This design was run with modified .lib files in place of the original ASAP7 PDK's. Gate delays, capacitances and power were changed (see the excerpt below), so these are not the results of the original ASAP7. The PDK's .lef, .gds and wire RC files are unchanged.

**config.mk**
```make
export PLATFORM = asap7
export DESIGN_NAME = imm_ext_pipe
export DESIGN_NICKNAME = d
export VERILOG_FILES = /design/src/rtl/imm_ext_pipe.sv
export SDC_FILE = /design/constraint.sdc
export NUM_CORES = 1
export LEC_CHECK = 0
export ABC_AREA = 0
export BC_NLDM_LIB_FILES = /design/modified/asap7sc7p5t_AO_RVT_FF_nldm_211120.lib /design/modified/asap7sc7p5t_INVBUF_RVT_FF_nldm_220122.lib /design/modified/asap7sc7p5t_OA_RVT_FF_nldm_211120.lib /design/modified/asap7sc7p5t_SIMPLE_RVT_FF_nldm_211120.lib /design/modified/asap7sc7p5t_SEQ_RVT_FF_nldm_220123.lib
export BUFFER_PORTS_ARGS = -buffer_cell BUFx2_ASAP7_75t_R
export CAP_MARGIN = 20
export CORE_AREA = 1.5 1.5 11.1 11.3
export CORNER = BC
export DETAILED_ROUTE_END_ITERATION = 7
export DIE_AREA = 0 0 12.6 12.8
export GPL_ROUTABILITY_DRIVEN = 0
export PLACE_DENSITY = 0.88
export SLEW_MARGIN = 40
export SYNTH_ARGS = -nofsm -noshare
export SYNTH_HDL_FRONTEND = slang
export SYNTH_SLANG_ARGS = --single-unit
```
**constraint.sdc**
```tcl
# times in ps, capacitances in fF
create_clock -name clk -period 520 [get_ports clk]
set_input_delay 78 -clock clk [delete_from_list [all_inputs] [get_ports clk]]
set_output_delay 78 -clock clk [all_outputs]
set_load 2 [all_outputs]
```
**src/rtl/imm_ext_pipe.sv**
```systemverilog
// Immediate extender feeding a 2-entry in-order result FIFO.
// The head entry drives y; in_ready/out_valid depend only on the registered occupancy.
module imm_ext_pipe #(
    parameter int N = 32,
    parameter int I = N / 2
) (
    input  logic         clk,
    input  logic         reset,
    input  logic         in_valid,
    output logic         in_ready,
    input  logic [I-1:0] a,
    input  logic [1:0]   mode,
    output logic         out_valid,
    input  logic         out_ready,
    output logic [N-1:0] y
);

    if (I < 2 || N < I + 2) begin : g_param_check
        $error("imm_ext_pipe: illegal configuration N=%0d I=%0d", N, I);
    end

    logic [N-1:0] sign_ext;
    logic [N-1:0] zero_ext;
    logic [N-1:0] ext_d;
    logic [N-1:0] head_q, head_d;
    logic [N-1:0] tail_q, tail_d;
    logic [1:0]   count_q, count_d;
    logic         push;
    logic         pop;

    assign sign_ext = {{(N-I){a[I-1]}}, a};
    assign zero_ext = {{(N-I){1'b0}}, a};

    always_comb begin
        ext_d = sign_ext;
        case (mode)
            2'b00: ext_d = sign_ext;
            2'b01: ext_d = zero_ext;
            2'b10: ext_d = sign_ext << 2;
            2'b11: ext_d = {a, {(N-I){1'b0}}};
        endcase
    end

    assign in_ready  = (count_q < 2'd2);
    assign out_valid = (count_q != 2'd0);
    assign y         = out_valid ? head_q : '0;
    assign push      = in_valid & in_ready;
    assign pop       = out_valid & out_ready;

    // Head is always entry 0; a pop shifts the tail forward and clears the vacated slot.
    always_comb begin
        count_d = count_q;
        head_d  = head_q;
        tail_d  = tail_q;
        case ({push, pop})
            2'b10: begin
                if (count_q == 2'd0) begin
                    head_d = ext_d;
                end else begin
                    tail_d = ext_d;
                end
                count_d = count_q + 2'd1;
            end
            2'b01: begin
                head_d  = tail_q;
                tail_d  = '0;
                count_d = count_q - 2'd1;
            end
            2'b11: begin
                head_d = ext_d;
            end
            default: begin
            end
        endcase
    end

    always_ff @(posedge clk or posedge reset) begin
        if (reset) begin
            count_q <= 2'd0;
            head_q  <= '0;
            tail_q  <= '0;
        end else begin
            count_q <= count_d;
            head_q  <= head_d;
            tail_q  <= tail_d;
        end
    end

endmodule
```
**asap7_excerpts/config.mk**
```make
# Some lines of asap7/config.mk
# A value set with ?= is a default, which the design's own settings replace.
export DONT_USE_CELLS          = *x1p*_ASAP7* *xp*_ASAP7*
export DONT_USE_CELLS          += SDF* ICG*
export PLACE_DENSITY ?= 0.60
export MIN_ROUTING_LAYER       ?= M2
export MIN_CLK_ROUTING_LAYER   ?= M4
export MAX_ROUTING_LAYER       ?= M7
```
**asap7_excerpts/tech.lef**
```lef
# Some lines of asap7/lef/asap7_tech_1x_201209.lef
LAYER M1
  TYPE ROUTING ;
  DIRECTION VERTICAL ;
  PITCH 0.036 ;
  WIDTH 0.018 ;
END M1
LAYER M2
  TYPE ROUTING ;
  DIRECTION HORIZONTAL ;
  WIDTH 0.018 ;
  PITCH 0.045 0.036 ;
END M2
LAYER M3
  TYPE ROUTING ;
  DIRECTION VERTICAL ;
  PITCH 0.036 ;
  WIDTH 0.018 ;
END M3
LAYER M4
  TYPE ROUTING ;
  DIRECTION HORIZONTAL ;
  PITCH 0.048 ;
  WIDTH 0.024 ;
END M4
LAYER M5
  TYPE ROUTING ;
  DIRECTION VERTICAL ;
  PITCH 0.048 ;
  WIDTH 0.024 ;
END M5
LAYER M6
  TYPE ROUTING ;
  DIRECTION HORIZONTAL ;
  PITCH 0.064 ;
  WIDTH 0.032 ;
END M6
LAYER M7
  TYPE ROUTING ;
  DIRECTION VERTICAL ;
  PITCH 0.064 ;
  WIDTH 0.032 ;
  TYPE ROUTING ;
  DIRECTION VERTICAL ;
END M7
# Some lines of asap7/lef/asap7sc7p5t_28_R_1x_220121a.lef
SITE asap7sc7p5t
  CLASS CORE ;
  SIZE 0.054 BY 0.270 ;
END asap7sc7p5t
```
**asap7_excerpts/setRC.tcl**
```tcl
# Some lines of asap7/setRC.tcl
# Resistance in kohm and capacitance in fF, per um of wire. Final timing uses extracted values instead.
set_layer_rc -layer M2 -resistance 4.62311E-02 -capacitance 1.84542E-01
set_layer_rc -layer M3 -resistance 3.63251E-02 -capacitance 1.53955E-01
set_layer_rc -layer M4 -resistance 2.03083E-02 -capacitance 1.89434E-01
set_layer_rc -layer M5 -resistance 1.93005E-02 -capacitance 1.71593E-01
set_layer_rc -layer M6 -resistance 1.18619E-02 -capacitance 1.76146E-01
set_layer_rc -layer M7 -resistance 1.25311E-02 -capacitance 1.47030E-01
set_wire_rc -signal -resistance 3.23151E-02 -capacitance 1.73323E-01
set_wire_rc -clock -resistance 5.13971E-02 -capacitance 1.44549E-01
```
**asap7_excerpts/modified/cells.lib**
```liberty
/* modified .lib (not the original values) */
/* Excerpt of the modified library that the flow read. It holds, for a selection of cell families,
   the type with the most total area after synthesis (run 1). Some cells of the worst setup path
   after synthesis (run 1) are included. Delay tables are given for some arcs of that path, cut to
   the rows and columns near its slews and loads. The other tables are samples, cut to their first
   index points. All files have the units and conditions of the first. Other cells, attributes and
   tables are omitted. */
/* /design/modified/asap7sc7p5t_AO_RVT_FF_nldm_211120.lib (modified) */
library (asap7sc7p5t_AO_RVT_FF_nldm_211120) {
  delay_model : table_lookup;
  capacitive_load_unit (1,ff);
  leakage_power_unit : "1pW";
  time_unit : "1ps";
  voltage_unit : "1V";
  nom_voltage : 0.77;
  lu_table_template (delay_template_7x7_x1) {
    variable_1 : input_net_transition;
    variable_2 : total_output_net_capacitance;
  }
  power_lut_template (power_template_7x7_x1) {
    variable_1 : input_transition_time;
    variable_2 : total_output_net_capacitance;
  }
  cell (AO21x1_ASAP7_75t_R) {
    area : 0.08748;
    leakage_power () {
      value : 55.7703;
    }
    pin (Y) {
      direction : output;
      function : "(A1 * A2) + (B)";
      max_capacitance : 46.08;
      internal_power () {
        related_pin : "B";
        when : "(!A1 * !A2)";
        rise_power (power_template_7x7_x1) {
          index_1 ("5, 10, 20");
          index_2 ("0.72, 1.44");
          values ( \
            "0.124563, 0.130423", \
            "0.118582, 0.123404", \
            "0.11508, 0.119451" \
          );
        }
      }
    }
    pin (A1) {
      direction : input;
      capacitance : 0.824611;
      rise_capacitance : 0.824611;
      fall_capacitance : 0.813424;
    }
    pin (A2) {
      direction : input;
      capacitance : 0.84345;
      rise_capacitance : 0.84345;
      fall_capacitance : 0.843221;
    }
    pin (B) {
      direction : input;
      capacitance : 0.843836;
      rise_capacitance : 0.833668;
      fall_capacitance : 0.843836;
    }
  }
  cell (AO21x2_ASAP7_75t_R) {
    area : 0.10206;
    pin (Y) {
      direction : output;
      function : "(A1 * A2) + (B)";
      max_capacitance : 92.16;
      timing () {
        related_pin : "A2";
        timing_sense : positive_unate;
        timing_type : combinational;
        cell_fall (delay_template_7x7_x1) {
          index_1 ("5, 10, 20");
          index_2 ("1.44, 2.88, 5.76, 11.52");
          values ( \
            "14.8935, 17.0934, 20.7471, 27.1744", \
            "16.0746, 18.2751, 21.9427, 28.3615", \
            "18.7857, 20.9566, 24.6036, 30.9906" \
          );
        }
      }
    }
    pin (A1) {
      direction : input;
      capacitance : 0.824115;
      rise_capacitance : 0.824115;
      fall_capacitance : 0.815166;
    }
    pin (A2) {
      direction : input;
      capacitance : 0.845292;
      rise_capacitance : 0.845191;
      fall_capacitance : 0.845292;
    }
    pin (B) {
      direction : input;
      capacitance : 0.845629;
      rise_capacitance : 0.836059;
      fall_capacitance : 0.845629;
    }
  }
}
/* /design/modified/asap7sc7p5t_INVBUF_RVT_FF_nldm_220122.lib (modified) */
library (asap7sc7p5t_INVBUF_RVT_FF_nldm_211120) {
  lu_table_template (delay_template_7x7_x1) {
    variable_1 : input_net_transition;
    variable_2 : total_output_net_capacitance;
  }
  cell (BUFx12f_ASAP7_75t_R) {
    area : 0.26244;
    pin (Y) {
      direction : output;
      function : "A";
      max_capacitance : 368.64;
      timing () {
        related_pin : "A";
        timing_sense : positive_unate;
        timing_type : combinational;
        cell_fall (delay_template_7x7_x1) {
          index_1 ("5, 10");
          index_2 ("5.76, 11.52, 23.04");
          values ( \
            "11.0268, 12.599, 15.2221", \
            "12.4693, 14.0427, 16.6857" \
          );
        }
      }
    }
    pin (A) {
      direction : input;
      capacitance : 2.78387;
      rise_capacitance : 2.78387;
      fall_capacitance : 2.77869;
    }
  }
  cell (BUFx2_ASAP7_75t_R) {
    area : 0.0729;
    leakage_power () {
      value : 122.64;
    }
    pin (Y) {
      direction : output;
      function : "A";
      max_capacitance : 92.16;
    }
    pin (A) {
      direction : input;
      capacitance : 0.617435;
      rise_capacitance : 0.617435;
      fall_capacitance : 0.617075;
    }
  }
  cell (INVx1_ASAP7_75t_R) {
    area : 0.04374;
    leakage_power () {
      value : 30.6592;
    }
    pin (Y) {
      direction : output;
      function : "!A";
      max_capacitance : 46.08;
      timing () {
        related_pin : "A";
        timing_sense : negative_unate;
        timing_type : combinational;
        cell_rise (delay_template_7x7_x1) {
          index_1 ("5, 10, 20");
          index_2 ("0.72, 1.44");
          values ( \
            "4.94214, 6.82132", \
            "6.34855, 8.42151", \
            "8.33889, 11.0924" \
          );
        }
      }
    }
    pin (A) {
      direction : input;
      capacitance : 0.834134;
      rise_capacitance : 0.834087;
      fall_capacitance : 0.834134;
    }
  }
}
/* /design/modified/asap7sc7p5t_OA_RVT_FF_nldm_211120.lib (modified) */
library (asap7sc7p5t_OA_RVT_FF_nldm_211120) {
  lu_table_template (delay_template_7x7_x1) {
    variable_1 : input_net_transition;
    variable_2 : total_output_net_capacitance;
  }
  power_lut_template (power_template_7x7_x1) {
    variable_1 : input_transition_time;
    variable_2 : total_output_net_capacitance;
  }
  cell (OA211x2_ASAP7_75t_R) {
    area : 0.11664;
    leakage_power () {
      value : 99.9817;
    }
    pin (Y) {
      direction : output;
      function : "(A1 * B * C) + (A2 * B * C)";
      max_capacitance : 92.16;
      timing () {
        related_pin : "A1";
        timing_sense : positive_unate;
        timing_type : combinational;
        cell_rise (delay_template_7x7_x1) {
          index_1 ("5, 10");
          index_2 ("1.44, 2.88");
          values ( \
            "14.1321, 16.2378", \
            "15.1685, 17.2043" \
          );
        }
      }
      internal_power () {
        related_pin : "C";
        when : "(!A1 * A2 * B)";
        rise_power (power_template_7x7_x1) {
          index_1 ("5, 10, 20");
          index_2 ("1.44, 2.88, 5.76");
          values ( \
            "0.220103, 0.225857, 0.234713", \
            "0.218061, 0.223621, 0.232553", \
            "0.215528, 0.220225, 0.222964" \
          );
        }
      }
    }
    pin (A1) {
      direction : input;
      capacitance : 0.600694;
      rise_capacitance : 0.595669;
      fall_capacitance : 0.600694;
    }
    pin (A2) {
      direction : input;
      capacitance : 0.633165;
      rise_capacitance : 0.632774;
      fall_capacitance : 0.633165;
    }
    pin (B) {
      direction : input;
      capacitance : 0.485089;
      rise_capacitance : 0.485089;
      fall_capacitance : 0.477623;
    }
    pin (C) {
      direction : input;
      capacitance : 0.49646;
      rise_capacitance : 0.49646;
      fall_capacitance : 0.487448;
    }
  }
}
/* /design/modified/asap7sc7p5t_SIMPLE_RVT_FF_nldm_211120.lib (modified) */
library (asap7sc7p5t_SIMPLE_RVT_FF_nldm_250407) {
  lu_table_template (delay_template_7x7) {
    variable_1 : input_net_transition;
    variable_2 : total_output_net_capacitance;
  }
  cell (AND2x4_ASAP7_75t_R) {
    area : 0.1458;
    pin (Y) {
      direction : output;
      function : "(A * B)";
      max_capacitance : 184.32;
      timing () {
        related_pin : "A";
        timing_sense : positive_unate;
        timing_type : combinational;
        cell_fall (delay_template_7x7) {
          index_1 ("5, 10, 20, 40");
          index_2 ("2.88, 5.76, 11.52");
          values ( \
            "9.99033, 11.5521, 14.2239", \
            "11.1793, 12.7414, 15.4147", \
            "13.4916, 15.0524, 17.7285", \
            "17.0696, 18.7019, 21.4336" \
          );
        }
      }
    }
    pin (A) {
      direction : input;
      capacitance : 1.46678;
      rise_capacitance : 1.46678;
      fall_capacitance : 1.43738;
    }
    pin (B) {
      direction : input;
      capacitance : 1.41349;
      rise_capacitance : 1.41098;
      fall_capacitance : 1.41349;
    }
  }
  cell (AND5x1_ASAP7_75t_R) {
    area : 0.11664;
    cell_leakage_power : 39.8275;
    leakage_power () {
      value : 39.8275;
    }
    pin (Y) {
      direction : output;
      function : "(A * B * C * D * E)";
      max_capacitance : 368.64;
    }
    pin (A) {
      direction : input;
      capacitance : 0.735515;
      rise_capacitance : 0.733088;
      fall_capacitance : 0.735515;
    }
    pin (B) {
      direction : input;
      capacitance : 0.677351;
      rise_capacitance : 0.677351;
      fall_capacitance : 0.66418;
    }
    pin (C) {
      direction : input;
      capacitance : 0.675514;
      rise_capacitance : 0.675514;
      fall_capacitance : 0.66117;
    }
    pin (D) {
      direction : input;
      capacitance : 0.675095;
      rise_capacitance : 0.675095;
      fall_capacitance : 0.659965;
    }
    pin (E) {
      direction : input;
      capacitance : 0.728527;
      rise_capacitance : 0.728527;
      fall_capacitance : 0.712266;
    }
  }
  cell (NAND2x1_ASAP7_75t_R) {
    area : 0.08748;
    cell_leakage_power : 89.0878;
    leakage_power () {
      value : 89.0878;
    }
    pin (Y) {
      direction : output;
      function : "(!A) + (!B)";
      max_capacitance : 46.08;
      timing () {
        related_pin : "A";
        timing_sense : negative_unate;
        timing_type : combinational;
        cell_rise (delay_template_7x7) {
          index_1 ("5, 10");
          index_2 ("0.72, 1.44, 2.88");
          values ( \
            "8.68553, 10.9281, 15.2872", \
            "10.5213, 12.7772, 17.166" \
          );
        }
      }
    }
    pin (A) {
      direction : input;
      capacitance : 1.18688;
      rise_capacitance : 1.18688;
      fall_capacitance : 1.14984;
    }
    pin (B) {
      direction : input;
      capacitance : 1.1886;
      rise_capacitance : 1.18683;
      fall_capacitance : 1.1886;
    }
  }
  cell (NOR2x1_ASAP7_75t_R) {
    area : 0.08748;
    cell_leakage_power : 41.7443;
    leakage_power () {
      value : 41.7443;
    }
    pin (Y) {
      direction : output;
      function : "(!A * !B)";
      max_capacitance : 46.08;
      timing () {
        related_pin : "A";
        timing_sense : negative_unate;
        timing_type : combinational;
        cell_rise (delay_template_7x7) {
          index_1 ("5, 10, 20");
          index_2 ("0.72, 1.44");
          values ( \
            "6.38392, 8.16131", \
            "7.53061, 9.36473", \
            "9.00791, 11.1947" \
          );
        }
      }
    }
    pin (A) {
      direction : input;
      capacitance : 1.65595;
      rise_capacitance : 1.60018;
      fall_capacitance : 1.65595;
    }
    pin (B) {
      direction : input;
      capacitance : 1.67837;
      rise_capacitance : 1.67837;
      fall_capacitance : 1.67539;
    }
  }
  cell (OR3x1_ASAP7_75t_R) {
    area : 0.08748;
    cell_leakage_power : 61.1576;
    leakage_power () {
      value : 61.1576;
    }
    pin (Y) {
      direction : output;
      function : "(A) + (B) + (C)";
      max_capacitance : 46.08;
      timing () {
        related_pin : "B";
        timing_sense : positive_unate;
        timing_type : combinational;
        cell_fall (delay_template_7x7) {
          index_1 ("10, 20");
          index_2 ("0.72, 1.44");
          values ( \
            "21.0858, 23.7459", \
            "23.3738, 26.0317" \
          );
        }
      }
    }
    pin (A) {
      direction : input;
      capacitance : 0.908636;
      rise_capacitance : 0.908636;
      fall_capacitance : 0.906929;
    }
    pin (B) {
      direction : input;
      capacitance : 0.85233;
      rise_capacitance : 0.836029;
      fall_capacitance : 0.85233;
    }
    pin (C) {
      direction : input;
      capacitance : 0.898313;
      rise_capacitance : 0.880097;
      fall_capacitance : 0.898313;
    }
  }
  cell (TIEHIx1_ASAP7_75t_R) {
    area : 0.04374;
    cell_leakage_power : 1.01187;
    leakage_power () {
      value : 1.01187;
    }
    pin (H) {
      direction : output;
      function : "1";
    }
  }
  cell (XNOR2x2_ASAP7_75t_R) {
    area : 0.16038;
    cell_leakage_power : 185.238;
    leakage_power () {
      value : 185.238;
    }
    pin (Y) {
      direction : output;
      function : "(A * B) + (!A * !B)";
      max_capacitance : 92.16;
      timing () {
        related_pin : "A";
        timing_sense : non_unate;
        timing_type : combinational;
        cell_rise (delay_template_7x7) {
          index_1 ("5, 10, 20");
          index_2 ("1.44, 2.88");
          values ( \
            "15.3441, 17.022", \
            "16.1991, 17.881", \
            "17.6955, 19.3753" \
          );
        }
      }
    }
    pin (A) {
      direction : input;
      capacitance : 1.37444;
      rise_capacitance : 1.3663;
      fall_capacitance : 1.37444;
    }
    pin (B) {
      direction : input;
      capacitance : 1.28821;
      rise_capacitance : 1.28821;
      fall_capacitance : 1.16614;
    }
  }
}
/* /design/modified/asap7sc7p5t_SEQ_RVT_FF_nldm_220123.lib (modified) */
library (asap7sc7p5t_SEQ_RVT_FF_nldm_220123) {
  lu_table_template (delay_template_7x7) {
    variable_1 : input_net_transition;
    variable_2 : total_output_net_capacitance;
  }
  power_lut_template (passive_power_template_7x1) {
    variable_1 : input_transition_time;
  }
  cell (DFFASRHQNx1_ASAP7_75t_R) {
    area : 0.37908;
    leakage_power () {
      value : 139.19;
    }
    pin (QN) {
      direction : output;
      function : "IQN";
      max_capacitance : 46.08;
      timing () {
        related_pin : "CLK";
        timing_sense : non_unate;
        timing_type : rising_edge;
        cell_rise (delay_template_7x7) {
          index_1 ("5, 10, 20");
          index_2 ("0.72, 1.44, 2.88");
          values ( \
            "25.4913, 27.9283, 31.9507", \
            "26.5367, 28.9807, 33.005", \
            "28.4051, 30.8493, 34.8734" \
          );
        }
      }
    }
    pin (CLK) {
      direction : input;
      capacitance : 0.764791;
      rise_capacitance : 0.764791;
      fall_capacitance : 0.764496;
      internal_power () {
        when : "(!D * !RESETN * !SETN * !QN)";
        rise_power (passive_power_template_7x1) {
          index_1 ("5, 10, 20");
          values ( \
            "0.23415, 0.230762, 0.22748" \
          );
        }
      }
    }
    pin (D) {
      direction : input;
      capacitance : 0.947612;
      rise_capacitance : 0.947612;
      fall_capacitance : 0.943177;
    }
    pin (RESETN) {
      direction : input;
      capacitance : 1.22042;
      rise_capacitance : 1.22042;
      fall_capacitance : 1.21646;
    }
    pin (SETN) {
      direction : input;
      capacitance : 1.76998;
      rise_capacitance : 1.76641;
      fall_capacitance : 1.76998;
    }
    ff (IQN,IQNN) {
      clear : "!SETN";
      clocked_on : "CLK";
      next_state : "!D";
      preset : "!RESETN";
    }
  }
}
```
Results with the modified .lib:
# ---- The excerpt's cells in the synthesized netlist (run 1)
# cell_type count total_area_um2
set synth_cell_usage {}
lappend synth_cell_usage {DFFASRHQNx1 66 25.019}
lappend synth_cell_usage {AO21x1 68 5.949}
lappend synth_cell_usage {OA211x2 32 3.732}
lappend synth_cell_usage {AND5x1 29 3.383}
lappend synth_cell_usage {INVx1 68 2.974}
lappend synth_cell_usage {NAND2x1 34 2.974}
lappend synth_cell_usage {NOR2x1 31 2.712}
lappend synth_cell_usage {BUFx2 23 1.677}
lappend synth_cell_usage {AO21x2 12 1.225}
lappend synth_cell_usage {BUFx12f 2 0.525}
lappend synth_cell_usage {AND2x4 2 0.292}
lappend synth_cell_usage {OR3x1 2 0.175}
lappend synth_cell_usage {XNOR2x2 1 0.160}
lappend synth_cell_usage {TIEHIx1 1 0.044}
lappend synth_cell_usage {{other types (12)} 52 5.599}
lappend synth_cell_usage {{all cells} 423 56.439}

# ---- Cell delays on the worst setup path before layout (run 1)
# No wires, ideal clock.
dict set report synth_launch {
  path_type {in2reg}
  port_arrival_ps 78.0
}
# cell_type pins edges in_slew_ps fanout load_cap_fF cell_delay_ps
set synth_path_arcs {}
lappend synth_path_arcs {BUFx3 {A to Y} {fall to fall} 0.0 10 10.19 16.7}
lappend synth_path_arcs {OR3x1 {B to Y} {fall to fall} 17.8 1 0.85 23.3}
lappend synth_path_arcs {AO21x2 {A2 to Y} {fall to fall} 9.6 5 4.96 20.8}
lappend synth_path_arcs {AND2x4 {A to Y} {fall to fall} 14.7 2 3.52 12.6}
lappend synth_path_arcs {BUFx12f {A to Y} {fall to fall} 6.0 10 10.37 12.6}
lappend synth_path_arcs {BUFx12f {A to Y} {fall to fall} 7.9 10 8.45 12.6}
lappend synth_path_arcs {AO21x2 {A2 to Y} {fall to fall} 7.0 1 0.94 14.6}
dict set report synth_path_end {
  arrival_time_ps 191.3
  required_ps 516.4
  slack_ps 325.1
}

Results with the modified .lib:
==> results by group, run 1 <==
Detailed routing
  – DRT Wirelength: 1.12 mm
  – Wire per inst: 1.89 microns
  – Iter 0 DRT Violations: 133
  – Residual DRC: 0
  – WL M2: 364 microns
  – M3 Wirelength: 558 microns
  – First drt pass iteration count: 4
  – M4 routed WL: 168 microns
  – ANT nets after route: 0
  – DR vias/cell: 7.08
  – Vias: 4208

Logic synthesis
  – #FFs+latches synth: 66
  – Yosys warnings: 1
  – Register area share after synthesis: 44.3%
  – Yosys cell types: 26
  – Mapped Avg Cell Area: 0.133 sq um
  – Synthesized cell area: 56.4 sq um
  – Cells after synthesis: 423

Setup path
  – Worst path arrival time: 227 ps
  – FF-to-FF setup slack: 219 ps
  – Reg2Reg Launch Point: count_q[1]$_DFFE_PP0P_
  – Reg2reg end: head_q[0]$_DFFE_PP0P_
  – Worst EP required: 442 ps
  – Crit start category: flip-flop
  – WS Path Type: reg2out
  – Crit end category: primary output
  – Max Fanout on Critical Path: 35
  – Worst R2R Path Depth: 6

CTS
  – CTS max path bufs: 2
  – CTS sink cnt: 66
  – Post-CTS Resized: 0
  – Root buffer cell: BUFx2
  – Postcts setup bufs: 0
  – Htree depth: 3
  – CTS tree: done
  – Reg clk slew, reported paths: 32 ps
  – Hold_buf cts: 0
  – Clk Latency, worst-skew pair: 46 ps
  – Num CTS Buffers: 9

Place
  – Placed Instances: 576
  – Pre-CTS setup slack: 226 ps
  – I/O Buffers: 55
  – Hpwl dp: 763 microns

Die
  – Core footprint: 90.3 sq um
  – Chip Height: 12.8 microns
  – Ports: 56
  – Starting Density: 62.5%
  – FP Rows: 35
  – Die area: 161 sq um
  – Chip width: 12.6 microns

Cells and area
  – Final core utilization: 70.5%
  – Diodes inserted: 0
  – Share of layout cells above drive strength 1: 26.0%
  – Sequential cell area: 25.0 sq um
  – Fin cells: 594
  – Area delta synth->final: 12.8%
  – Area of the multi-input gates: 24.6 sq um
  – Most frequent cells in the layout: AO21x1, INVx1, DFFASRHQNx1, TIEHIx1, BUFx2
  – Most common cell after layout, fill and taps aside: AO21x1
  – Post-layout net count: 541
  – # fillers: 498

Status
  – Status: finished clean

Global route
  – First-pass GRT wire length: 1.84 mm
  – Vias in the first global route: 3718
  – Largest net degree at the start of global routing: 60
  – GRT Residual Overflow: 0
  – GR Util All Layers: 8.60%

Timing
  – F_max: 3270 MHz
  – TNS Setup: 0 ps
  – RSZ-0062 raised after global routing: no
  – Final Setup Violations: 0
  – Crit share post-route: 58.7%
  – Slew headroom: 48.2%
  – Worst Tran Pin Value: 166 ps
  – Max-slew violations: 0
  – Final worst slack: 215 ps
  – Skew final: 5.42 ps
  – Final Critical Period: 305 ps
  – Fin. Hold Viols: 0

Pwr
  – P_leak: 25.7 nW
  – Maximum vdd drop: 6.74 mV
  – PwrDens: 14400 nW/um^2

Hold path
  – Worst hold path startpoint: tail_q[16]$_DFFE_PP0P_
  – Tightest Hold Check Type: reg2reg
  – Hold worst-path end: tail_q[16]$_DFFE_PP0P_
  – Hold depth: 1

Flow run
  – Max Cap Viol: 0
## routing by layer
| layer | vias to the layer above | GRT usage [%] | share of wire [%] |
|---|---|---|---|
| M5 | 0 | 2.58 | 2.8 |
| M4 | 38 | 2.78 | 15 |
| M7 | - | 0 | 0 |
| M1 | 1565 | - | - |
| M6 | 0 | 0 | 0 |
| M2 | 2232 | 19.6 | 32 |
| M3 | 373 | 17.1 | 50 |
## power by group
part           total (mW)  switching, mW  internal [mW]  leakage [nW]
sequential          0.283         0.0902          0.193          5.24
combinational       0.509          0.312          0.197          19.6
clock               0.122         0.0985         0.0236         0.889
total               0.914          0.500          0.414          25.7
## critical path, stage by stage, from the launching register on
cell,delay [ps]
DFFASRHQNx1,88
AND2x4,43
NOR2x1,14
BUFx2,16
## state kept, by name, indices dropped and copies added, names as in the netlist
signal	flops
head_q	32
count_q	2
tail_q	32
## worst max-delay path by stage
stage,startpoint,to
2_1_floorplan,reset,count_q[0]$_DFFE_PP0P_
3_3_place_gp,count_q[1]$_DFFE_PP0P_,head_q[0]$_DFFE_PP0P_
3_5_place_dp,count_q[1]$_DFFE_PP0P_,head_q[1]$_DFFE_PP0P_
4_1_cts,count_q[1]$_DFFE_PP0P_,y[0]
5_1_grt,count_q[1]$_DFFE_PP0P_,y[20]
6_report,count_q[1]$_DFFE_PP0P_,y[20]
## area by class of cell
class | count | share of cell area [%]
Clock buffer | 9 | 1.03
Timing Repair Buffer | 58 | 7.31
Inverter | 72 | 5.15
Tie cell | 66 | 4.54
Tap cell | 70 | 3.21
Multi-Input combinational cell | 246 | 38.6
Clock inverter | 7 | 0.825
Sequential cell | 66 | 39.3
## cells in the mapped netlist (all sizes together)
master,n,share of area [%]
AND2,8,1.4
AND3,5,0.77
AND5,29,6.0
AO21,80,13
AO22,14,3.3
AOI21,4,0.83
BUF,38,6.2
DFFASRHQN,66,44
INV,72,5.8
NAND2,34,5.3
NOR2,31,4.8
OA21,2,0.36
OA211,32,6.6
OA22,2,0.52
OAI21,2,0.41
OR3,2,0.31
TIEHI,1,0.077
XNOR2,1,0.28
## cells by family after synthesis
family | count (synthesis) | share of synthesized area (%)
xor+xnor | 1 | 0.284
simple gates | 109 | 18.6
compound gates | 136 | 24.7
other cells | 1 | 0.0775
flops | 66 | 44.3
buf+inv | 110 | 12.0
## stage by stage
step | total power [mW] | hold slack (ps) | cell area, sq um
6_report | 0.914 | 27.6 | 63.7
3_5_place_dp | 0.793 | 26.9 | 61.9
4_1_cts | 0.914 | 27.4 | 63.1
3_3_place_gp | 0.786 | 26.9 | 61.9
2_1_floorplan | 0.740 | 25.8 | 59.3
5_1_grt | 0.951 | 28.5 | 63.7
Power figures use the tool's default switching activity.
==> run 2: changes to the inputs <==
--- a/config.mk
+++ b/config.mk
@@ -9,12 +9,12 @@
 export BC_NLDM_LIB_FILES = /design/modified/asap7sc7p5t_AO_RVT_FF_nldm_211120.lib /design/modified/asap7sc7p5t_INVBUF_RVT_FF_nldm_220122.lib /design/modified/asap7sc7p5t_OA_RVT_FF_nldm_211120.lib /design/modified/asap7sc7p5t_SIMPLE_RVT_FF_nldm_211120.lib /design/modified/asap7sc7p5t_SEQ_RVT_FF_nldm_220123.lib
 export BUFFER_PORTS_ARGS = -buffer_cell BUFx2_ASAP7_75t_R
 export CAP_MARGIN = 20
-export CORE_AREA = 1.5 1.5 11.1 11.3
+export CORE_AREA = 1.5 1.5 11.4 11.6
 export CORNER = BC
 export DETAILED_ROUTE_END_ITERATION = 7
-export DIE_AREA = 0 0 12.6 12.8
+export DIE_AREA = 0 0 12.9 13.1
 export GPL_ROUTABILITY_DRIVEN = 0
-export PLACE_DENSITY = 0.88
+export PLACE_DENSITY = 0.83
 export SLEW_MARGIN = 40
 export SYNTH_ARGS = -nofsm -noshare
 export SYNTH_HDL_FRONTEND = slang
==> constraint.sdc (replaced) <==
# times in ps, capacitances in fF
create_clock -name clk -period 300 [get_ports clk]
set_input_delay 45 -clock clk [delete_from_list [all_inputs] [get_ports clk]]
set_output_delay 45 -clock clk [all_outputs]
set_load 2 [all_outputs]
Results with the modified .lib:
==> run 2 against run 1 <==
Against the previous run:
- final cell count up 0.84%
- register-to-register slack lost 170 ps
- combinational power up 80%
- critical path type is now reg2reg
==> results by group, run 2 (synthesis results as in run 1) <==
Setup path
  – Worst path arrival time: 283 ps (was 227 ps)
  – Max Fanout on Critical Path: 33 (was 35)
  – Crit start category: flip-flop (unchanged)
  – Slowest stage cell, crit path: INVx2 (was DFFASRHQNx1)
  – Crit path cell chain: AND2x4, INVx3, AO21x2, INVx2, AO21x1 (was AND2x4, NOR2x1, BUFx2)
  – Worst R2R Path Depth: 5 (was 6)
  – Delay of the slowest critical-path stage: 61 ps (was 88 ps)
  – Worst EP required: 335 ps (was 442 ps)
  – Crit end category: flip-flop (was primary output)
  – WS Path Type: reg2reg (was reg2out)

Global route
  – First-pass GRT wire length: 1.90 mm (was 1.84 mm)
  – Vias in the first global route: 3838 (was 3718)
  – GRT Residual Overflow: 0 (unchanged)
  – Largest net degree at the start of global routing: 44 (was 60)
  – GR Util All Layers: 8.64% (was 8.60%)

Detailed routing
  – DR vias/cell: 7.01 (was 7.08)
  – First drt pass iteration count: 4 (unchanged)
  – WL M2: 396 microns (was 364 microns)
  – M3 Wirelength: 584 microns (was 558 microns)
  – ANT nets after route: 0 (unchanged)
  – DRT Wirelength: 1.18 mm (was 1.12 mm)
  – Residual DRC: 0 (unchanged)
  – Wire per inst: 1.97 microns (was 1.89 microns)
  – Vias: 4196 (was 4208)
  – Iter 0 DRT Violations: 96 (was 133)
  – M4 routed WL: 174 microns (was 168 microns)

Cells and area
  – Post-layout net count: 544 (was 541)
  – Area delta synth->final: 12.8% (about the same)
  – # fillers: 553 (was 498)
  – Most common cell after layout, fill and taps aside: AO21x1 (unchanged)
  – Largest regs: head_q: 32 flops, tail_q: 32 flops, count_q: 2 flops (unchanged)
  – Diodes inserted: 0 (unchanged)
  – Share of layout cells above drive strength 1: 26.4% (was 26.0%)
  – Most frequent cells in the layout: AO21x1, INVx1, DFFASRHQNx1, TIEHIx1, BUFx2 (unchanged)

CTS
  – CTS tree: done (unchanged)
  – Clk Latency, worst-skew pair: 47 ps (was 46 ps)
  – Postcts setup bufs: 0 (unchanged)
  – Post-CTS Resized: 0 (unchanged)
  – Hold_buf cts: 0 (unchanged)
  – Root buffer cell: BUFx2 (unchanged)
  – Htree depth: 3 (unchanged)
  – Reg clk slew, reported paths: 32 ps (about the same)
  – Num CTS Buffers: 9 (unchanged)
  – CTS sink cnt: 66 (unchanged)
  – CTS max path bufs: 2 (unchanged)

Timing
  – F_max: 4030 MHz
  – RSZ-0062 raised after global routing: no (unchanged)
  – Final Setup Violations: 0 (unchanged)
  – Final worst slack: 52.0 ps (was 215 ps)
  – Worst Tran Pin Value: 171 ps (was 166 ps)
  – Fin. Hold Viols: 0 (unchanged)
  – Crit share post-route: 82.7%
  – Skew final: 5.07 ps (was 5.42 ps)
  – Final Critical Period: 248 ps
  – Slew headroom: 46.6% (was 48.2%)
  – Max-slew violations: 0 (unchanged)
  – TNS Setup: 0 ps (unchanged)
  – Fin Hold WS: 23.0 ps (was 27.6 ps)

Pwr
  – Internal: 0.724 mW (was 0.414 mW)
  – Clk network pwr share: 13.9% (was 13.4%)
  – Maximum vdd drop: 8.08 mV (was 6.74 mV)
  – Sw power: 0.875 mW (was 0.500 mW)
  – Combinational share of power: 57.2% (was 55.7%)
  – Sw Share: 54.7% (about the same)
  – PwrDens: 25100 nW/um^2 (was 14400 nW/um^2)
  – Total power: 1.60 mW (was 0.914 mW)
  – P_leak: 25.6 nW (was 25.7 nW)
  – Flop pwr share: 28.9% (was 31.0%)

Die
  – Chip width: 12.9 microns (was 12.6 microns)
  – Ports: 56 (unchanged)
  – Chip Height: 13.1 microns (was 12.8 microns)
  – FP Rows: 36 (was 35)
  – Core footprint: 96.1 sq um (was 90.3 sq um)
  – Die area: 169 sq um (was 161 sq um)
  – Starting Density: 58.8% (was 62.5%)

Place
  – Hpwl dp: 832 microns (was 763 microns)
  – I/O Buffers: 55 (unchanged)
  – Pre-CTS setup slack: 54.9 ps (was 226 ps)

Hold path
  – Tightest Hold Check Type: in2async (was reg2reg)

Flow run
  – Max Cap Viol: 0 (unchanged)

Status
  – Status: finished clean (unchanged)
## run 2: changes by cell type in the layout (fill, tap and decap cells not counted), moves of 2 or more
cell,previous run,this run
INVx2,5,3
BUFx3,1,6
INVx3,3,5
INVx4,3,1
## run 2: routing by layer
| layer | vias up | GRT usage, % | part of all wire [%] |
|---|---|---|---|
| M1 | 1571 | - | - |
| M3 | 388 | 17.8 | 49 |
| M2 | 2196 | 19.5 | 33 |
| M5 | 0 | 1.75 | 2.2 |
| M6 | 0 | 0 | 0 |
| M7 | - | 0 | 0 |
| M4 | 41 | 3.11 | 15 |
## run 2: power groups by stage
stage | registers, mW | clock network (mW) | logic (mW)
after global routing | 0.469 | 0.231 | 0.955
final | 0.462 | 0.222 | 0.915
after CTS | 0.462 | 0.222 | 0.916
after detailed placement | 0.468 | 0 | 0.914
after floorplan | 0.450 | 0 | 0.832
after global placement | 0.463 | 0 | 0.903
## run 2: path summary, 6_finish.rpt
| check | from | endpoint | slack [ps] |
|---|---|---|---|
| max | count_q[0]$_DFFE_PP0P_ | head_q[19]$_DFFE_PP0P_ | 52 |
| min | reset | tail_q[19]$_DFFE_PP0P_ | 23 |
| max reg2reg | count_q[0]$_DFFE_PP0P_ | head_q[19]$_DFFE_PP0P_ | 52 |
| min reg2reg | tail_q[16]$_DFFE_PP0P_ | tail_q[16]$_DFFE_PP0P_ | 28 |
| max in group asynchronous | reset | tail_q[16]$_DFFE_PP0P_ | 200 |
| min in group clk | a[0] | tail_q[0]$_DFFE_PP0P_ | 23 |
## run 2: worst max-delay path: cells and delay by family (launching register included)
family	cells	cell delay, ps
AO/OA/AOI/OAI	2	61
flip-flops	1	51
AND/OR/NAND/NOR	1	34
buffers and inverters	2	73
## run 2: stage by stage
stage,instances,area [sq um],util (%)
after floorplan,488,59.3,-
after global routing,599,63.7,66.3
after CTS,599,63.7,66.3
after global placement,583,62.4,65.0
final,599,63.7,66.3
after detailed placement,583,62.4,65.0
## run 2: layout make-up
cell class | count | area (sq um) | share of cell area (%)
Sequential cell | 66 | 25.0 | 39.3
Multi-Input combinational cell | 246 | 24.6 | 38.6
Timing Repair Buffer | 61 | 4.53 | 7.12
Inverter | 72 | 3.28 | 5.15
Tie cell | 66 | 2.89 | 4.53
Tap cell | 72 | 2.10 | 3.30
Clock buffer | 10 | 0.773 | 1.21
Clock inverter | 6 | 0.481 | 0.756
==> run 3: changes to the inputs <==
==> config.mk (replaced) <==
export PLATFORM = asap7
export DESIGN_NAME = imm_ext_pipe
export DESIGN_NICKNAME = d
export VERILOG_FILES = /design/src/rtl/imm_ext_pipe.sv
export SDC_FILE = /design/constraint.sdc
export NUM_CORES = 1
export LEC_CHECK = 0
export ABC_AREA = 1
export BC_NLDM_LIB_FILES = /design/modified/asap7sc7p5t_AO_RVT_FF_nldm_211120.lib /design/modified/asap7sc7p5t_INVBUF_RVT_FF_nldm_220122.lib /design/modified/asap7sc7p5t_OA_RVT_FF_nldm_211120.lib /design/modified/asap7sc7p5t_SIMPLE_RVT_FF_nldm_211120.lib /design/modified/asap7sc7p5t_SEQ_RVT_FF_nldm_220123.lib
export BUFFER_PORTS_ARGS = -buffer_cell BUFx2_ASAP7_75t_R
export CAP_MARGIN = 20
export CORE_AREA = 1.5 1.5 12.7 12.9
export CORNER = BC
export DETAILED_ROUTE_END_ITERATION = 7
export DIE_AREA = 0 0 14.2 14.4
export GPL_ROUTABILITY_DRIVEN = 0
export PLACE_DENSITY = 0.8
export SLEW_MARGIN = 40
export SYNTH_ARGS = -nofsm -noshare
export SYNTH_HDL_FRONTEND = slang
export SYNTH_SLANG_ARGS = --single-unit
==> constraint.sdc (replaced) <==
# times in ps, capacitances in fF
create_clock -name clk -period 210 [get_ports clk]
set_input_delay 31.5 -clock clk [delete_from_list [all_inputs] [get_ports clk]]
set_output_delay 31.5 -clock clk [all_outputs]
set_load 2 [all_outputs]
Results with the modified .lib:
==> run 3 against run 2 <==
Against the previous run:
- power grew 92%
- die area grew 21%
- sequential power grew 66%
- first-iteration DRC count grew 69%
- worst hold slack lost 15 ps
- area after synthesis grew 17%
- sequential cell count is the same
- critical path depth shrank 1
- global-route usage is essentially flat
- synthesized cell count grew 21%
- highest routed layer unchanged
==> results by group, run 3 <==
Status
  – Status: finished clean (unchanged)

Global route
  – Vias in the first global route: 4578 (was 3838)
  – Largest net degree at the start of global routing: 32 (was 44)
  – First-pass GRT wire length: 2.30 mm (was 1.90 mm)
  – GRT Residual Overflow: 0 (unchanged)
  – GR Util All Layers: 8.62% (was 8.64%)

Timing
  – Final Critical Period: 190 ps
  – RSZ-0062 raised after global routing: no (unchanged)
  – Slew headroom: 71.7% (was 46.6%)
  – Skew final: 3.32 ps (was 5.07 ps)
  – TNS Setup: 0 ps (unchanged)
  – F_max: 5280 MHz
  – Fin. Hold Viols: 0 (unchanged)
  – Final worst slack: 20.5 ps (was 52.0 ps)
  – Final Setup Violations: 0 (unchanged)
  – Worst Tran Pin Value: 90.6 ps (was 171 ps)
  – Max-slew violations: 0 (unchanged)
  – Crit share post-route: 90.3%

Logic synthesis
  – Synth top area share: 37.9% (was 44.3%)
  – Cells after synthesis: 511 (was 423)
  – Post-synthesis adder-cell area fraction: 0% (unchanged)
  – Ys flop type: DFFASRHQNx1 (unchanged)
  – Synth top area cells: DFFASRHQNx1, OAI21x1, AND3x1, NOR2x1, OA21x2 (was DFFASRHQNx1, AO21x1, OA211x2, AND5x1, INVx1)
  – Mapped Avg Cell Area: 0.129 sq um (was 0.133 sq um)
  – Synthesized cell area: 66.0 sq um (was 56.4 sq um)
  – Count leader, synth: OAI21x1
  – Xor-xnor portion of the synthesized cell area: 0.486% (was 0.284%)
  – Yosys cell types: 26 (unchanged)
  – Yosys top cell by area: DFFASRHQNx1 (unchanged)
  – Largest family of logic cells by synthesized area: compound AO/OA/AOI/OAI gates (unchanged)
  – Register area share after synthesis: 37.9% (was 44.3%)
  – Synth async-reset ratio: 100% (unchanged)
  – #FFs+latches synth: 66 (unchanged)
  – Area share of and/or/nand/nor cells after synthesis: 24.6% (was 18.6%)
  – Most frequent cells after synthesis: OAI21x1, DFFASRHQNx1, AND3x1, INVx1, NOR2x1 (was AO21x1, INVx1, DFFASRHQNx1, NAND2x1, OA211x2)
  – Compound-gate portion of the synthesized area: 27.5% (was 24.7%)
  – Yosys warnings: 1 (unchanged)

CTS
  – Reg clk slew, reported paths: 21 ps (was 32 ps)
  – Hold_buf cts: 0 (unchanged)
  – Root buffer cell: BUFx4 (was BUFx2)
  – Clk Latency, worst-skew pair: 45 ps (was 47 ps)
  – CTS tree: done (unchanged)
  – Num CTS Buffers: 9 (unchanged)
  – Htree depth: 3 (unchanged)
  – CTS max path bufs: 2 (unchanged)
  – CTS sink cnt: 66 (unchanged)

Die
  – Chip width: 14.2 microns (was 12.9 microns)
  – Core footprint: 124 sq um (was 96.1 sq um)
  – FP Rows: 41 (was 36)
  – Ports: 56 (unchanged)
  – Chip Height: 14.4 microns (was 13.1 microns)
  – Die area: 204 sq um (was 169 sq um)
  – Starting Density: 53.3% (was 58.8%)

Cells and area
  – # fillers: 657 (was 553)
  – Final core utilization: 61.3% (was 66.3%)
  – Post-layout net count: 646 (was 544)
  – Diodes inserted: 0 (unchanged)
  – Share of layout cells above drive strength 1: 28.1% (was 26.4%)
  – Most frequent cells in the layout: OAI21x1, DFFASRHQNx1, TIEHIx1, AND3x1, BUFx2 (was AO21x1, INVx1, DFFASRHQNx1, TIEHIx1, BUFx2)
  – Final Cell Area: 75.8 sq um (was 63.7 sq um)
  – Largest regs: head_q: 32 flops, tail_q: 32 flops, count_q: 2 flops (unchanged)
  – Most common cell after layout, fill and taps aside: OAI21x1 (was AO21x1)
  – Area delta synth->final: 14.8% (was 12.8%)

Setup path
  – Worst path arrival time: 158 ps (was 283 ps)
  – Crit start category: flip-flop (unchanged)
  – WS Path Type: reg2out (was reg2reg)
  – Max Fanout on Critical Path: 14 (was 33)
  – Crit end category: primary output (was flip-flop)
  – Worst EP required: 179 ps (was 335 ps)

Pwr
  – PwrDens: 40400 nW/um^2 (was 25100 nW/um^2)
  – Maximum vdd drop: 20.7 mV (was 8.08 mV)
  – Total power: 3.06 mW (was 1.60 mW)
  – P_leak: 35.1 nW (was 25.6 nW)

Detailed routing
  – Iter 0 DRT Violations: 162 (was 96)
  – ANT nets after route: 0 (unchanged)
  – Vias: 4857 (was 4196)
  – DRT Wirelength: 1.38 mm (was 1.18 mm)
  – First drt pass iteration count: 3 (was 4)
  – Residual DRC: 0 (unchanged)
  – DR vias/cell: 6.83 (was 7.01)
  – Wire per inst: 1.94 microns (was 1.97 microns)

Hold path
  – Tightest Hold Check Type: in2async (unchanged)

Place
  – Hpwl dp: 1.02 mm (was 832 microns)
  – Pre-CTS setup slack: 38.4 ps (was 54.9 ps)
  – Cell Area, Placed: 73.9 sq um (was 62.4 sq um)
  – I/O Buffers: 55 (unchanged)

Flow run
  – Max Cap Viol: 0 (unchanged)
-- run 3: cell types whose count changed in the layout (fill, tap and decap cells not counted), moves of 12 or more --
cell / previous run / this run
AND2x2: 6 / 33
AND3x1: 5 / 59
AND5x1: 29 / 0
AO21x1: 68 / 17
AO21x2: 12 / 0
AO22x1: 14 / 0
INVx1: 67 / 51
NOR2x1: 31 / 48
OA211x2: 32 / 0
OA21x2: 2 / 34
OAI21x1: 2 / 110
-- run 3: critical path: stages, from the launching register on --
cell and delay [ps]:
DFFASRHQNx1 38, AND2x4 21, BUFx6f 20, NOR2x1 11
BUFx2 15
-- run 3: stage by stage --
| step | hold WS (ps) | instances |
|---|---|---|
| after floorplan | 32.9 | 576 |
| after global placement | 33.6 | 692 |
| after detailed placement | 34.0 | 692 |
| after CTS | 7.19 | 709 |
| after global routing | 7.23 | 711 |
| final | 7.57 | 711 |
-- run 3: final timing paths --
| path | depth (start not counted) | from | to | slack, ps |
|---|---|---|---|---|
| setup reg to reg | 6 | count_q[1]$_DFFE_PP0P_ | tail_q[21]$_DFFE_PP0P_ | 31 |
| max in group asynchronous | 3 | reset | tail_q[0]$_DFFE_PP0P_ | 140 |
| hold reg to reg | 3 | tail_q[27]$_DFFE_PP0P_ | tail_q[27]$_DFFE_PP0P_ | 34 |
| min in group clk | 4 | a[8] | tail_q[8]$_DFFE_PP0P_ | 13 |
| setup / recovery | 4 | count_q[0]$_DFFE_PP0P_ | y[16] | 20 |
| hold / removal | 2 | reset | head_q[27]$_DFFE_PP0P_ | 8 |
-- run 3: power by group --
group | switching (mW) | internal [mW]
logic | 1.28 | 0.656
registers | 0.192 | 0.577
clock network | 0.265 | 0.0977
total | 1.73 | 1.33
-- run 3: layout make-up --
class | count | area, sq um | area share (%)
repair buffers | 78 | 6.60 | 8.71
well taps | 82 | 2.39 | 3.15
multi-input cells | 347 | 34.8 | 45.9
inverters | 56 | 2.58 | 3.40
tie cells | 66 | 2.89 | 3.81
flip-flops and latches | 66 | 25.0 | 33.0
clock buffers | 9 | 0.919 | 1.21
clock inverters | 7 | 0.642 | 0.846
-- run 3: kinds of logic after synthesis --
kind of cell    after synthesis
compound gates              163
xor+xnor                      2
buf+inv                      97
flops                        66
other cells                   1
simple gates                182
-- run 3: per-layer routing --
metal  wire length [microns]  share of wire (%)  global-route usage (%)
M7                         0                  0                       0
M3                       717                 52                    17.8
M5                        49                3.5                    2.83
M4                       126                9.1                    2.11
M6                         0                  0                       0
M2                       489                 35                    19.3
-- run 3: timing repair --
| action | CTS | global route |
|---|---|---|
| cloned | 0 | 0 |
| setup buffers | 1 | 2 |
| gates resized for setup | 1 | 0 |
| endpoints found under the setup margin | 28 | 3 |
